===== config.mk =====
export PLATFORM = ihp-sg13g2
export DESIGN_NAME = data_mem_ctrl
export DESIGN_NICKNAME = d
export VERILOG_FILES = /design/src/rtl/data_mem_ctrl.sv
export SDC_FILE = /design/constraint.sdc
export NUM_CORES = 1
export LEC_CHECK = 0
export ABC_AREA = 1
export BUFFER_PORTS_ARGS = -buffer_cell sg13g2_buf_1
export CAP_MARGIN = 20
export CORE_UTILIZATION = 40
export DETAILED_ROUTE_END_ITERATION = 12
export PLACE_DENSITY = 0.67
export SETUP_SLACK_MARGIN = 0.15
export SYNTH_ARGS = -nofsm -noshare
export SYNTH_HDL_FRONTEND = slang
export SYNTH_SLANG_ARGS = --single-unit

===== constraint.sdc =====
create_clock -name clk -period 3.4 [get_ports clk]
set_clock_uncertainty 0.15 [all_clocks]
set_input_delay 0.68 -clock clk [delete_from_list [all_inputs] [get_ports clk]]
set_output_delay 0.68 -clock clk [all_outputs]
set_load 0.02 [all_outputs]

===== src/rtl/data_mem_ctrl.sv =====
// Load/store responder: one request at a time, drives a word-wide synchronous
// SRAM, builds byte enables and lane-replicated store data, and sign/zero
// extends load data. Misaligned or illegal-width requests answer with an error
// and never touch the SRAM.
module data_mem_ctrl #(
  parameter int ADDR_W       = 12,
  parameter int READ_LATENCY = 1
) (
  input  logic              clk,
  input  logic              reset,
  input  logic              req_valid,
  output logic              req_ready,
  input  logic              req_write,
  input  logic [2:0]        req_funct3,
  input  logic [31:0]       req_addr,
  input  logic [31:0]       req_wdata,
  output logic              resp_valid,
  input  logic              resp_ready,
  output logic [31:0]       resp_rdata,
  output logic              resp_error,
  output logic              sram_en,
  output logic [3:0]        sram_we,
  output logic [ADDR_W-1:0] sram_addr,
  output logic [31:0]       sram_wdata,
  input  logic [31:0]       sram_rdata
);

  typedef enum logic [1:0] {IDLE, ACCESS, WAIT, RESP} state_t;

  state_t      state;
  logic        write_q;
  logic [2:0]  funct3_q;
  logic [1:0]  off_q;
  logic [2:0]  lat_cnt;

  logic        req_err;
  logic [3:0]  req_be;
  logic [31:0] req_wrep;
  logic [7:0]  ld_byte;
  logic [15:0] ld_half;
  logic [31:0] load_data;
  logic        unused_addr_hi;

  assign req_ready      = (state == IDLE);
  assign unused_addr_hi = ^req_addr[31:ADDR_W+2];

  // Legality check of the incoming request: width code and alignment.
  always_comb begin
    req_err = 1'b0;
    if (req_write)
      req_err = (req_funct3 > 3'd2);
    else
      req_err = (req_funct3 == 3'd3) || (req_funct3 >= 3'd6);
    if (req_funct3[1:0] == 2'd1 && req_addr[0])
      req_err = 1'b1;
    if (req_funct3[1:0] == 2'd2 && req_addr[1:0] != 2'd0)
      req_err = 1'b1;
  end

  // Store byte enables and lane-replicated write data for the incoming request.
  always_comb begin
    req_be   = 4'b1111;
    req_wrep = req_wdata;
    case (req_funct3[1:0])
      2'd0: begin
        req_be   = 4'b0001 << req_addr[1:0];
        req_wrep = {4{req_wdata[7:0]}};
      end
      2'd1: begin
        req_be   = 4'b0011 << req_addr[1:0];
        req_wrep = {2{req_wdata[15:0]}};
      end
      default: begin
        req_be   = 4'b1111;
        req_wrep = req_wdata;
      end
    endcase
  end

  // Lane selection and extension of the returning SRAM word.
  always_comb begin
    ld_byte   = sram_rdata[{off_q, 3'b000} +: 8];
    ld_half   = sram_rdata[{off_q[1], 4'b0000} +: 16];
    load_data = sram_rdata;
    case (funct3_q[1:0])
      2'd0:    load_data = funct3_q[2] ? {24'h0, ld_byte} : {{24{ld_byte[7]}}, ld_byte};
      2'd1:    load_data = funct3_q[2] ? {16'h0, ld_half} : {{16{ld_half[15]}}, ld_half};
      default: load_data = sram_rdata;
    endcase
  end

  // Request/response sequencing with registered SRAM and response outputs.
  always_ff @(posedge clk or posedge reset) begin
    if (reset) begin
      state      <= IDLE;
      resp_valid <= 1'b0;
      resp_error <= 1'b0;
      resp_rdata <= '0;
      sram_en    <= 1'b0;
      sram_we    <= '0;
      sram_addr  <= '0;
      sram_wdata <= '0;
      write_q    <= 1'b0;
      funct3_q   <= '0;
      off_q      <= '0;
      lat_cnt    <= '0;
    end else begin
      case (state)
        IDLE: begin
          if (req_valid) begin
            write_q   <= req_write;
            funct3_q  <= req_funct3;
            off_q     <= req_addr[1:0];
            sram_addr <= req_addr[ADDR_W+1:2];
            if (req_err) begin
              resp_valid <= 1'b1;
              resp_error <= 1'b1;
              resp_rdata <= '0;
              state      <= RESP;
            end else begin
              sram_en    <= 1'b1;
              sram_we    <= req_write ? req_be : 4'b0000;
              sram_wdata <= req_wrep;
              state      <= ACCESS;
            end
          end
        end
        ACCESS: begin
          sram_en <= 1'b0;
          sram_we <= '0;
          if (write_q) begin
            resp_valid <= 1'b1;
            resp_rdata <= '0;
            state      <= RESP;
          end else begin
            lat_cnt <= 3'(READ_LATENCY);
            state   <= WAIT;
          end
        end
        WAIT: begin
          if (lat_cnt == 3'd1) begin
            resp_rdata <= load_data;
            resp_valid <= 1'b1;
            state      <= RESP;
          end
          lat_cnt <= lat_cnt - 3'd1;
        end
        RESP: begin
          if (resp_ready) begin
            resp_valid <= 1'b0;
            resp_error <= 1'b0;
            state      <= IDLE;
          end
        end
        default: state <= IDLE;
      endcase
    end
  end

endmodule


Word level (Yosys, flattened, before mapping)

Cells that the tools add are included.

Memories: 0
Latch bits: 0
Memory bits (read-only): 0
RAM bits: 0
Word-level logic and storage cells: 89
Flip-flop bits (word level): 94

Shift operators: 4
$add $sub $neg: 1
Multipliers: 0
Divide/modulo/power cells: 0
Bitwise logic cells: 1
$lt $le $gt $ge: 2
Muxes and demuxes: 35
Reduce and logical (&&, ||, !) cells: 19
Eq/ne operators: 15

Operators with widths:

| kind                                            | number |
|---|---|
| 2-to-1 mux 32 bit                               | 6 |
| case mux 32 bit (2 select lines)                | 2 |
| case mux 32 bit (3 select lines)                | 1 |
| variable part select 32 x 6 -> 16 bit           | 1 |
| variable part select 32 x 6 -> 8 bit            | 1 |
| case mux 4 bit (2 select lines)                 | 2 |
| 2-to-1 mux 4 bit                                | 3 |
| inequality test 2 bit, second input constant    | 6 |
| 2-to-1 mux 1 bit                                | 11 |
| AND reduction 5 bit                             | 2 |
| AND reduction 3 bit                             | 3 |
| 2-to-1 mux 2 bit                                | 4 |
| case mux 2 bit (4 select lines)                 | 1 |
| nonzero test 2 bit                              | 4 |
| == test 2 x 1 -> 1 bit, second input constant   | 3 |
| == test 2 bit, second input constant            | 3 |
| zero test 2 bit                                 | 3 |
| case mux 3 bit (2 select lines)                 | 1 |
| case mux 1 bit (2 select lines)                 | 2 |
| case mux 1 bit (4 select lines)                 | 1 |
| AND reduction 2 bit                             | 2 |
| AND reduction 4 bit                             | 1 |
| left shift 1 x 2 -> 4 bit, first input constant | 1 |
| left shift 2 x 2 -> 4 bit, first input constant | 1 |
| 11 further kinds                                | 12 |

Logic depth before layout (Yosys ltp)

Gate-level depths: netlist (run 1).

Word-level depth: 8
Gate-level depth with buffers: 11
Mapped depth without buffers: 9

Worst setup path after synthesis (run 1)

Ideal clock, no wire load.

Path type: input to register
Start: input port req_funct3[1]
End: register resp_rdata[16]
Arrival time: 1.361 ns
Cell stages on the path: 10
Buffers on the path: 3
Setup slack: 1.772 ns
Path through: buf_8 inv_4 nand2_1 nand2_1 nand3_1 nand3_1 buf_2 buf_4 nand2_1 nand2_2

Longest elaborated chain between the ends: 7
Elaborated cells between the ends (all ways): 13

Ends and longest elaborated chain:

| element                                                                            | line | source |
|---|---|---|
| from (decl)                                                                        | 14   | `input logic [2:0] req_funct3,` |
| greater-or-equal comparator 3 bit / == test 3 x 2 -> 1 bit (equally long branches) | 53   | `req_err = (req_funct3 == 3'd3) \|\| (req_funct3 >= 3'd6);` |
| logical OR 1 bit                                                                   | 53   |  |
| 2-to-1 mux 1 bit                                                                   | 50   | `if (req_write)` |
| 2-to-1 mux 1 bit                                                                   | 54   | `if (req_funct3[1:0] == 2'd1 && req_addr[0])` |
| 2-to-1 mux 1 bit (*)                                                               | 56   | `if (req_funct3[1:0] == 2'd2 && req_addr[1:0] != 2'd0)` |
| inequality test 2 x 1 -> 1 bit (no source line) (*)                                | --   |  |
| AND reduction 5 bit (no source line) (*)                                           | --   |  |
| to (signal assigned)                                                               | 142  | `resp_rdata <= load_data;` |
| to (decl)                                                                          | 19   | `output logic [31:0] resp_rdata,` |

Mark *: on every way between the ends. The rest lies on a longest branch, timed or not.
A chain may end at the register's enable or synchronous reset.

Final worst setup path (run 1)

Start: input port req_funct3[1]
End: register resp_rdata[25]

Same word-level chain as after synthesis.

==> results of run 1 <==
cell type report:
class	instances	area, µm²	share of cell area
Sequential cell	94	4600	0.422
Timing Repair Buffer	223	1620	0.148
Clock buffer	17	749	0.0687
Inverter	39	220	0.0201
Clock inverter	2	10.9	0.000997
Multi-Input combinational cell	409	3710	0.340
registers in the layout, summed over array words and instances, names as in the netlist, 2 cells and up:
register and count:
resp_rdata 32, sram_wdata 32, sram_addr 12, sram_we 4, funct3_q 3, lat_cnt 3, off_q 2, state 2
power groups by stage:
stage | Sequential (mW) | Combinational [mW] | Clock (mW)
6_report | 2.31 | 1.49 | 1.03
5_1_grt | 2.35 | 1.66 | 1.09
4_1_cts | 2.31 | 1.51 | 1.05
3_5_place_dp | 2.32 | 1.51 | 0
3_3_place_gp | 2.32 | 1.48 | 0
2_1_floorplan | 2.51 | 0.868 | 0
synth_stat cells, drive strengths merged:
| cell type | n | area share |
|---|---|---|
| a21o | 2 | 0.0028 |
| a21oi | 24 | 0.024 |
| a22oi | 8 | 0.0097 |
| and2 | 1 | 0.0010 |
| and3 | 1 | 0.0014 |
| buf | 33 | 0.043 |
| dfrbpq | 94 | 0.52 |
| inv | 39 | 0.025 |
| mux2 | 29 | 0.059 |
| nand2 | 213 | 0.18 |
| nand2b | 10 | 0.010 |
| nand3 | 26 | 0.026 |
| nand4 | 1 | 0.0012 |
| nor2 | 15 | 0.014 |
| nor2b | 12 | 0.012 |
| nor3 | 5 | 0.0067 |
| o21ai | 61 | 0.062 |
| xor2 | 1 | 0.0016 |
layer usage:
layer   wire length, µm  global-route usage  vias to the layer above  part of all wire
Metal2             9430               0.183                     1919              0.48
Metal4              434             0.00146                        2             0.022
Metal5               33                   0                        -            0.0017
Metal3             9590               0.136                       90              0.49
Metal1                -                   -                     2344                 -
cells by family after synthesis:
kind of cell,after synthesis,share of synthesized area
buffers and inverters,72,0.0675
AND/OR/NAND/NOR,284,0.257
multiplexers,29,0.0590
flip-flops,94,0.516
AO/OA/AOI/OAI,95,0.0990
XOR/XNOR,1,0.00163
metrics by stage:
| stage | setup slack (ps) | hold slack [ps] | utilization | cell area [µm²] |
|---|---|---|---|---|
| 2_1_floorplan | 741 | 139 | - | 8920 |
| 3_3_place_gp | 1060 | 126 | 0.463 | 10200 |
| 3_5_place_dp | 1030 | 130 | 0.463 | 10200 |
| 4_1_cts | 1360 | 139 | 0.498 | 10900 |
| 5_1_grt | 1190 | 153 | 0.498 | 10900 |
| 6_report | 1350 | 135 | 0.498 | 10900 |
worst max-delay path, delay by kind of cell:
kind | cells | cell delay, ps
and+or+nand+nor | 6 | 750
buffers and inverters | 4 | 650
path summary, 6_finish.rpt:
check                               start             end  slack [ps]  cells past startpoint
max                         req_funct3[1]  resp_rdata[25]        1350                     10
min                        sram_wdata[16]  sram_wdata[16]         130                      2
max reg2reg                      state[0]   sram_wdata[6]        1670                      7
min reg2reg                sram_wdata[16]  sram_wdata[16]         130                      2
max in group asynchronous           reset        state[1]        1740                      5
min in group asynchronous           reset  sram_wdata[19]         570                      2
==> run metrics, run 1 <==
status=finished, violations left; violations in the final reports=fanout limit; Net Sw Power=1.43 mW; mean routed wirelength per cell=24.9 µm; flop and latch count out of synthesis=94; initial core utilization=0.407; Total GRT Usage=0.0790; highest attainable clock frequency=0.488 GHz; dominant cell type by count on the critical path=sg13g2_buf_1; CTS Buffer Depth=2; area of the die=0.0340 mm²; placer congestion estimate=0.569; number of buffers added on ports=169; part of the Yosys area used for sequential elements=0.516; mean area per synthesized cell=15.5 µm²; clock tree root buffer cell=sg13g2_buf_8; Lkg Pwr=748 nW; gate count of the mapped netlist=575; pin slew with the least headroom to its limit=373 ps; number of warnings issued by yosys=1; commonest cells after routing, fill and taps aside=223 x sg13g2_buf_1, 188 x sg13g2_nand2_1, 94 x sg13g2_dfrbpq_1; number of I/O pins=188; CP Cell Sequence=buf_1 -> buf_1 -> nor2_2 -> nand2_1 -> nand3_1 -> nand3_1 -> buf_1 -> buf_1 -> nand2_1 -> nand2_1; total of max-cap violations=0; Peak VDD IR=6.23 mV; Post-route DRC=0; remaining global-route overflow=0; Setup crit end kind=flop; number of fill cells in the layout=1309; RSZ-0062 raised after global routing=no; crit path max fanout=8; area delta synth->final=22.4%; post-detailed-route via-to-cell ratio=5.55; cell internal power dissipation=3.39 mW; switching power as a share of total power=0.297; Period Utilization, post-route=0.603; die extent in x=184 µm; Slew Limit Fails=0; area of the core=0.0219 mm²; summed negative setup slack over all endpoints=0 ps; placement row count=39; antenna violations before repair=0; total clock buffers created by CTS=17; number of global-route vias before repair=4667; final hold violations=0; CP Data Arrival Time=2080 ps; number of nets in the layout=888; setup violators final=0; CTS H-Tree Depth=4; TritonCTS clock tree=done; quantity of gates resized following cts=0; Tightest Hold Check Type=flop to flop; Slowest Stage Delay on Critical Path=260 ps; relative slew slack=0.851; share of total power in sequential cells=0.479; Routed Antenna Nets=0; HPWL after DPL=16200 µm; clock net sink count=94; Clk network pwr share=0.213; global-route wire length before repair=30500 µm; clock insertion delay at the later pin of the skew report=290 ps; combined area of all synthesized cells=0.00892 mm²; via total after detailed routing=4355; die height=184 µm; power per cell area=442 mW/mm²; endpoint required time on the critical path=3430 ps; Tapcell Cnt=0; count of unique library cells instantiated by Yosys=27; initial DRC count=257; post-detailed-routing wire length=19500 µm; clock-pin slew reported for the worst setup and hold paths after clock tree synthesis=30 ps; fraction of power consumed by combinational cells=0.308; detailed-routing iteration count for the pre-antenna-repair pass=4; number of placed instances, taps included=765; most frequent standard cell in the layout excluding fill and tap cells=sg13g2_buf_1; CP Class=input pin to flop; minimum clock period after layout=2050 ps; antenna cell count=0; element type at the critical path start=input pin; CTS hold repair buffers=0; nets in the synthesized netlist=679; fraction of final layout cells sized beyond drive strength 1=0.0638; Total Power Consumption=4.82 mW; post-route non-filler standard cell count=784; max-fanout violation count=1; critical-path cell with the highest stage delay=sg13g2_nand3_1; pin count of the biggest net entering global routing=17; Post-CTS Setup Repair Bufs=0
No activity file was read; power rests on OpenSTA's default activity.
==> run 2: changes to the inputs <==
--- a/config.mk
+++ b/config.mk
@@ -10,7 +10,7 @@
 export CAP_MARGIN = 20
 export CORE_UTILIZATION = 40
 export DETAILED_ROUTE_END_ITERATION = 12
-export PLACE_DENSITY = 0.67
+export PLACE_DENSITY = 0.7
 export SETUP_SLACK_MARGIN = 0.15
 export SYNTH_ARGS = -nofsm -noshare
 export SYNTH_HDL_FRONTEND = slang
==> constraint.sdc (replaced) <==
create_clock -name clk -period 1.7 [get_ports clk]
set_clock_uncertainty 0.15 [all_clocks]
set_input_delay 0.34 -clock clk [delete_from_list [all_inputs] [get_ports clk]]
set_output_delay 0.34 -clock clk [all_outputs]
set_load 0.02 [all_outputs]
==> run 2 against run 1 <==
Register-to-register slack worse by 1300 ps. Sequential share of layout area shrank 0.42 points. Routed wire length shrank 1.0%. First-iteration DRC count down 33%. Total power increased by 100%. Combinational power grew 100%. Largest power group unchanged. Clock-buffer cell count did not move. Via count down 1.7%. The run still ends with fanout limit unresolved.
==> run metrics, run 2 (synthesis results as in run 1) <==
clock net sink count=94; final critical-path setup slack=328 ps; tightest hold margin=55.7 ps; total of max-cap violations=0; initial core utilization=0.407; clock tree root buffer cell=sg13g2_buf_8; clock insertion delay at the later pin of the skew report=290 ps; number of fill cells in the layout=1265; Setup crit end kind=flop; number of placed instances, taps included=774; global-route wire length before repair=29500 µm; antenna violations before repair=0; Metal3 Resource Use GR=0.140; CP Data Arrival Time=1400 ps; CP Cell Sequence=inv_1 -> nand2_1 -> nor2_1 -> nor3_2 -> buf_1 -> nand2_1 -> nand2_1; status=finished, violations left; clock-pin slew reported for the worst setup and hold paths after clock tree synthesis=30 ps; placement row count=39; area of the die=0.0340 mm²; post-detailed-routing wire length=19300 µm; area delta synth->final=23.6%; critical-path cell with the highest stage delay=sg13g2_nor3_2; quantity of gates resized following cts=0; fraction of final layout cells sized beyond drive strength 1=0.0794; post-detailed-route via-to-cell ratio=5.40; dominant cell type by count on the critical path=sg13g2_nand2_1; Tightest Hold Check Type=input pin to flop; CP bufs+invs=2; violations in the final reports=fanout limit; Metal4 usage in global routing=0; Post-CTS Setup Repair Bufs=0; Total GRT Usage=0.0768; max-fanout violation count=1; leading registers by flop count=resp_rdata (32), sram_wdata (32), sram_addr (12); Lkg Pwr=749 nW; area of the core=0.0219 mm²; Routed Antenna Nets=0; number of buffers added on ports=169; minimum clock period after layout=1370 ps; power per cell area=880 mW/mm²; via total after detailed routing=4282; Slowest Stage Delay on Critical Path=280 ps; most frequent standard cell in the layout excluding fill and tap cells=sg13g2_buf_1; number of global-route vias before repair=4574; CTS H-Tree Depth=4; commonest cells after routing, fill and taps aside=220 x sg13g2_buf_1, 188 x sg13g2_nand2_1, 94 x sg13g2_dfrbpq_1; multi-input gate area in the final layout=0.00371 mm²; initial DRC count=173; busiest metal layer after global routing=Metal2; Tapcell Cnt=0; highest attainable clock frequency=0.729 GHz; final hold violations=0; placer congestion estimate=0.569; summed negative setup slack over all endpoints=0 ps; Metal2 demand-to-capacity share in global routing=0.169; die height=184 µm; Peak VDD IR=33.3 mV; kind of cell with the highest combined delay on the critical path=simple AND/OR/NAND/NOR gates; TritonCTS clock tree=done; endpoint required time on the critical path=1730 ps; die extent in x=184 µm; crit path max fanout=8; mean routed wirelength per cell=24.3 µm; antenna cell count=0; Setup Slack @ Placement=50.7 ps; setup violators final=0; footprint of the flip-flops and latches=0.00460 mm²; total clock buffers created by CTS=17; remaining global-route overflow=0; CTS hold repair buffers=0; CTS Buffer Depth=2; relative slew slack=0.867; number of I/O pins=188; Slew Limit Fails=0; Period Utilization, post-route=0.807; RSZ-0062 raised after global routing=no; Total Power Consumption=9.70 mW; pin slew with the least headroom to its limit=334 ps; detailed-routing iteration count for the pre-antenna-repair pass=4; element type at the critical path start=flop; CP Class=flop to flop; post-route non-filler standard cell count=793; Post-route DRC=0; number of nets in the layout=897; pin count of the biggest net entering global routing=17; HPWL after DPL=16000 µm
==> run 2: changes by cell type in the layout (fill, tap and decap cells not counted) <==
cell | before | now
sg13g2_buf_4 | 0 | 1
sg13g2_inv_2 | 1 | 2
sg13g2_inv_1 | 39 | 38
sg13g2_buf_8 | 1 | 2
sg13g2_buf_1 | 223 | 220
sg13g2_buf_2 | 0 | 10
==> run 2: path summary, 6_finish.rpt <==
kind	cells past startpoint	endpoint	start	slack [ps]
worst max-delay path	7	resp_rdata[27]	state[0]	330
worst min-delay path	2	resp_error	resp_ready	60
worst min register to register	2	resp_rdata[15]	resp_rdata[15]	130
worst max register to register	7	resp_rdata[27]	state[0]	330
max in group asynchronous	4	resp_rdata[22]	reset	760
min in group asynchronous	2	sram_wdata[10]	reset	180
==> run 2: power by group <==
group	internal (mW)	switching [mW]	total (mW)
clock network	1.41	0.654	2.06
logic	1.14	1.88	3.02
registers	4.30	0.317	4.61
==> run 2: through the flow <==
step	cell area (µm²)	util
after global routing	11000	0.503
final	11000	0.503
after detailed placement	10300	0.468
after global placement	10300	0.468
after floorplan	8920	-
after CTS	11000	0.503
==> run 2: metal layers <==
metal / share of wire / wire (µm)
Metal4: 0.011 / 208
Metal3: 0.52 / 9950
Metal5: 0.00010 / 2
Metal2: 0.47 / 9120
==> run 2: layout make-up <==
type                    count  share of cell area
flip-flops and latches     94               0.418
multi-input cells         409               0.337
repair buffers            232               0.157
clock buffers              17              0.0680
inverters                  39              0.0201
clock inverters             2            0.000987
==> run 3: changes to the inputs <==
--- a/config.mk
+++ b/config.mk
@@ -10,7 +10,7 @@
 export CAP_MARGIN = 20
 export CORE_UTILIZATION = 40
 export DETAILED_ROUTE_END_ITERATION = 12
-export PLACE_DENSITY = 0.7
+export PLACE_DENSITY = 0.67
 export SETUP_SLACK_MARGIN = 0.15
 export SYNTH_ARGS = -nofsm -noshare
 export SYNTH_HDL_FRONTEND = slang
==> constraint.sdc (replaced) <==
create_clock -name clk -period 1.4 [get_ports clk]
set_clock_uncertainty 0.15 [all_clocks]
set_input_delay 0.28 -clock clk [delete_from_list [all_inputs] [get_ports clk]]
set_output_delay 0.28 -clock clk [all_outputs]
set_load 0.02 [all_outputs]
==> run 3 against run 2 <==
The run still ends with fanout limit unresolved. Cell count grew 3.5%. Clock power grew 22%. Routed wire length grew 8.3%. Total power grew 27%. Register-to-register slack lost 140 ps. Final area grew 4.8%. Die area is the same. Via count grew 5.7%. Sequential share of layout area shrank 1.8 points. Core utilization grew 2.4 points. Flip-flop and latch count is the same. Critical path depth shrank 4. Critical path type is now flop to primary output.
==> run metrics, run 3 (synthesis results as in run 1) <==
pin slew with the least headroom to its limit=262 ps; Routed Antenna Nets=0; initial DRC count=269; global-route wire length before repair=31300 µm; clock insertion delay at the later pin of the skew report=290 ps; HPWL after DPL=16900 µm; status=finished, violations left; antenna violations before repair=0; Tapcell Cnt=0; mean routed wirelength per cell=25.4 µm; final hold violations=0; core occupancy in the finished layout=0.527; CTS Buffer Depth=2; number of global-route vias before repair=4714; post-detailed-route via-to-cell ratio=5.51; element type at the critical path start=flop; clock tree root buffer cell=sg13g2_buf_8; total clock buffers created by CTS=17; post-detailed-routing wire length=20900 µm; area of the core=0.0219 mm²; crit path max fanout=4; violations in the final reports=fanout limit; area delta synth->final=29.5%; Setup crit end kind=primary output; pin count of the biggest net entering global routing=17; Post-route DRC=0; die height=184 µm; worst reg2reg endpoint=resp_rdata[30]; CTS H-Tree Depth=4; hold path start=req_addr[5]; power per cell area=1070 mW/mm²; initial core utilization=0.407; detailed-routing iteration count for the pre-antenna-repair pass=4; clock net sink count=94; clock-pin slew reported for the worst setup and hold paths after clock tree synthesis=30 ps; Hold Crit Endpoint=sram_addr[3]; endpoint required time on the critical path=970 ps; highest attainable clock frequency=0.820 GHz; die extent in x=184 µm; remaining global-route overflow=0; setup violators final=0; wire length on Metal3=9940 µm; amount of wire on Metal4 after detailed routing=635 µm; CP Class=flop to primary output; worst r2r path cells=11; antenna cell count=0; number of buffers added on ports=169; via total after detailed routing=4524; Critical Path Source=state[1]; CP Data Arrival Time=790 ps; Setup Slack @ Placement=-34.5 ps; R2R setup slack=190 ps; area of the die=0.0340 mm²; placer congestion estimate=0.582; relative slew slack=0.896; Tightest Hold Check Type=input pin to flop; commonest cells after routing, fill and taps aside=215 x sg13g2_buf_1, 184 x sg13g2_nand2_1, 89 x sg13g2_dfrbpq_1; TritonCTS clock tree=done; Hold Crit Depth=2; placement row count=39; launch instance of the worst register-to-register path=funct3_q[1]; max-fanout violation count=1; WL Metal2=10300 µm; Peak VDD IR=24.4 mV; number of nets in the layout=925; final critical-path setup slack=180 ps; leading registers by flop count=resp_rdata (32), sram_wdata (32), sram_addr (12); Lkg Pwr=721 nW; Total GRT Usage=0.0817; most frequent standard cell in the layout excluding fill and tap cells=sg13g2_buf_1; minimum clock period after layout=1220 ps; total of max-cap violations=0; Slew Limit Fails=0; number of I/O pins=188; fraction of final layout cells sized beyond drive strength 1=0.133; RSZ-0062 raised after global routing=yes; Period Utilization, post-route=0.871
==> run 3: cell count changes in the layout (fill, tap and decap cells not counted), moves of 2 or more <==
cell | previous run | this run
sg13g2_nor3_1 | 3 | 1
sg13g2_nor3_2 | 2 | 4
sg13g2_buf_2 | 10 | 26
sg13g2_dfrbpq_1 | 94 | 89
sg13g2_nand2_1 | 188 | 184
sg13g2_buf_8 | 2 | 15
sg13g2_nor2_1 | 11 | 9
sg13g2_inv_1 | 38 | 36
sg13g2_buf_4 | 1 | 3
sg13g2_nor2_2 | 4 | 6
sg13g2_dlygate4sd3_1 | 0 | 2
sg13g2_nand2_2 | 25 | 29
sg13g2_buf_1 | 220 | 215
sg13g2_dfrbpq_2 | 0 | 5
==> run 3: worst max-delay path by stage <==
stage	endpoint	slack [ps]	depth (start not counted)
5_1_grt	resp_rdata[13]	130	7
3_3_place_gp	sram_wdata[29]	5	9
2_1_floorplan	sram_wdata[16]	150	9
3_5_place_dp	sram_wdata[17]	-30	9
4_1_cts	sram_wdata[29]	160	8
6_report	req_ready	180	3
==> run 3: critical path, cell delays in order (launching register included) <==
cell and delay, ps:
sg13g2_dfrbpq_2 200, sg13g2_nor2_2 90, sg13g2_buf_1 80, sg13g2_buf_1 120
==> run 3: power by group <==
group | switching (mW) | total (mW) | internal (mW)
clock network | 0.804 | 2.52 | 1.71
registers | 0.394 | 5.62 | 5.23
logic | 2.46 | 4.20 | 1.73
total | 3.66 | 12.3 | 8.68
==> run 3: stage by stage <==
step	total power, mW	TNS [ps]	cell area [µm²]	hold slack (ps)	std cells
finish	12.3	0	11600	24.6	821
global placement	9.42	0	10500	126	789
CTS	12.2	0	11300	2.53	813
global route	13.0	0	11600	0.829	821
detailed placement	9.53	-370	10500	128	790
floorplan	8.19	0	8930	139	575
==> run 3: timing repair <==
item / in CTS / in global routing
setup buffers: 3 / 7
setup endpoints to repair: 52 / 52
hold buffers: 1 / 1
endpoints found under the hold margin: 1 / 1
resized for setup: 9 / 27
pin swaps: 3 / 9
==> run 3: layout make-up <==
class | instances | area, µm²
fill | 1269 | 10400
sequential | 94 | 4610
multi-input combinational | 409 | 3750
timing repair buffer | 260 | 2200
clock buffer | 17 | 749
inverter | 39 | 229
clock inverter | 2 | 10.9
==> run 3: metal layers <==
layer,share of wire,global-route usage
Metal5,0.00057,0
Metal4,0.030,0.000530
Metal3,0.48,0.139
Metal2,0.49,0.192
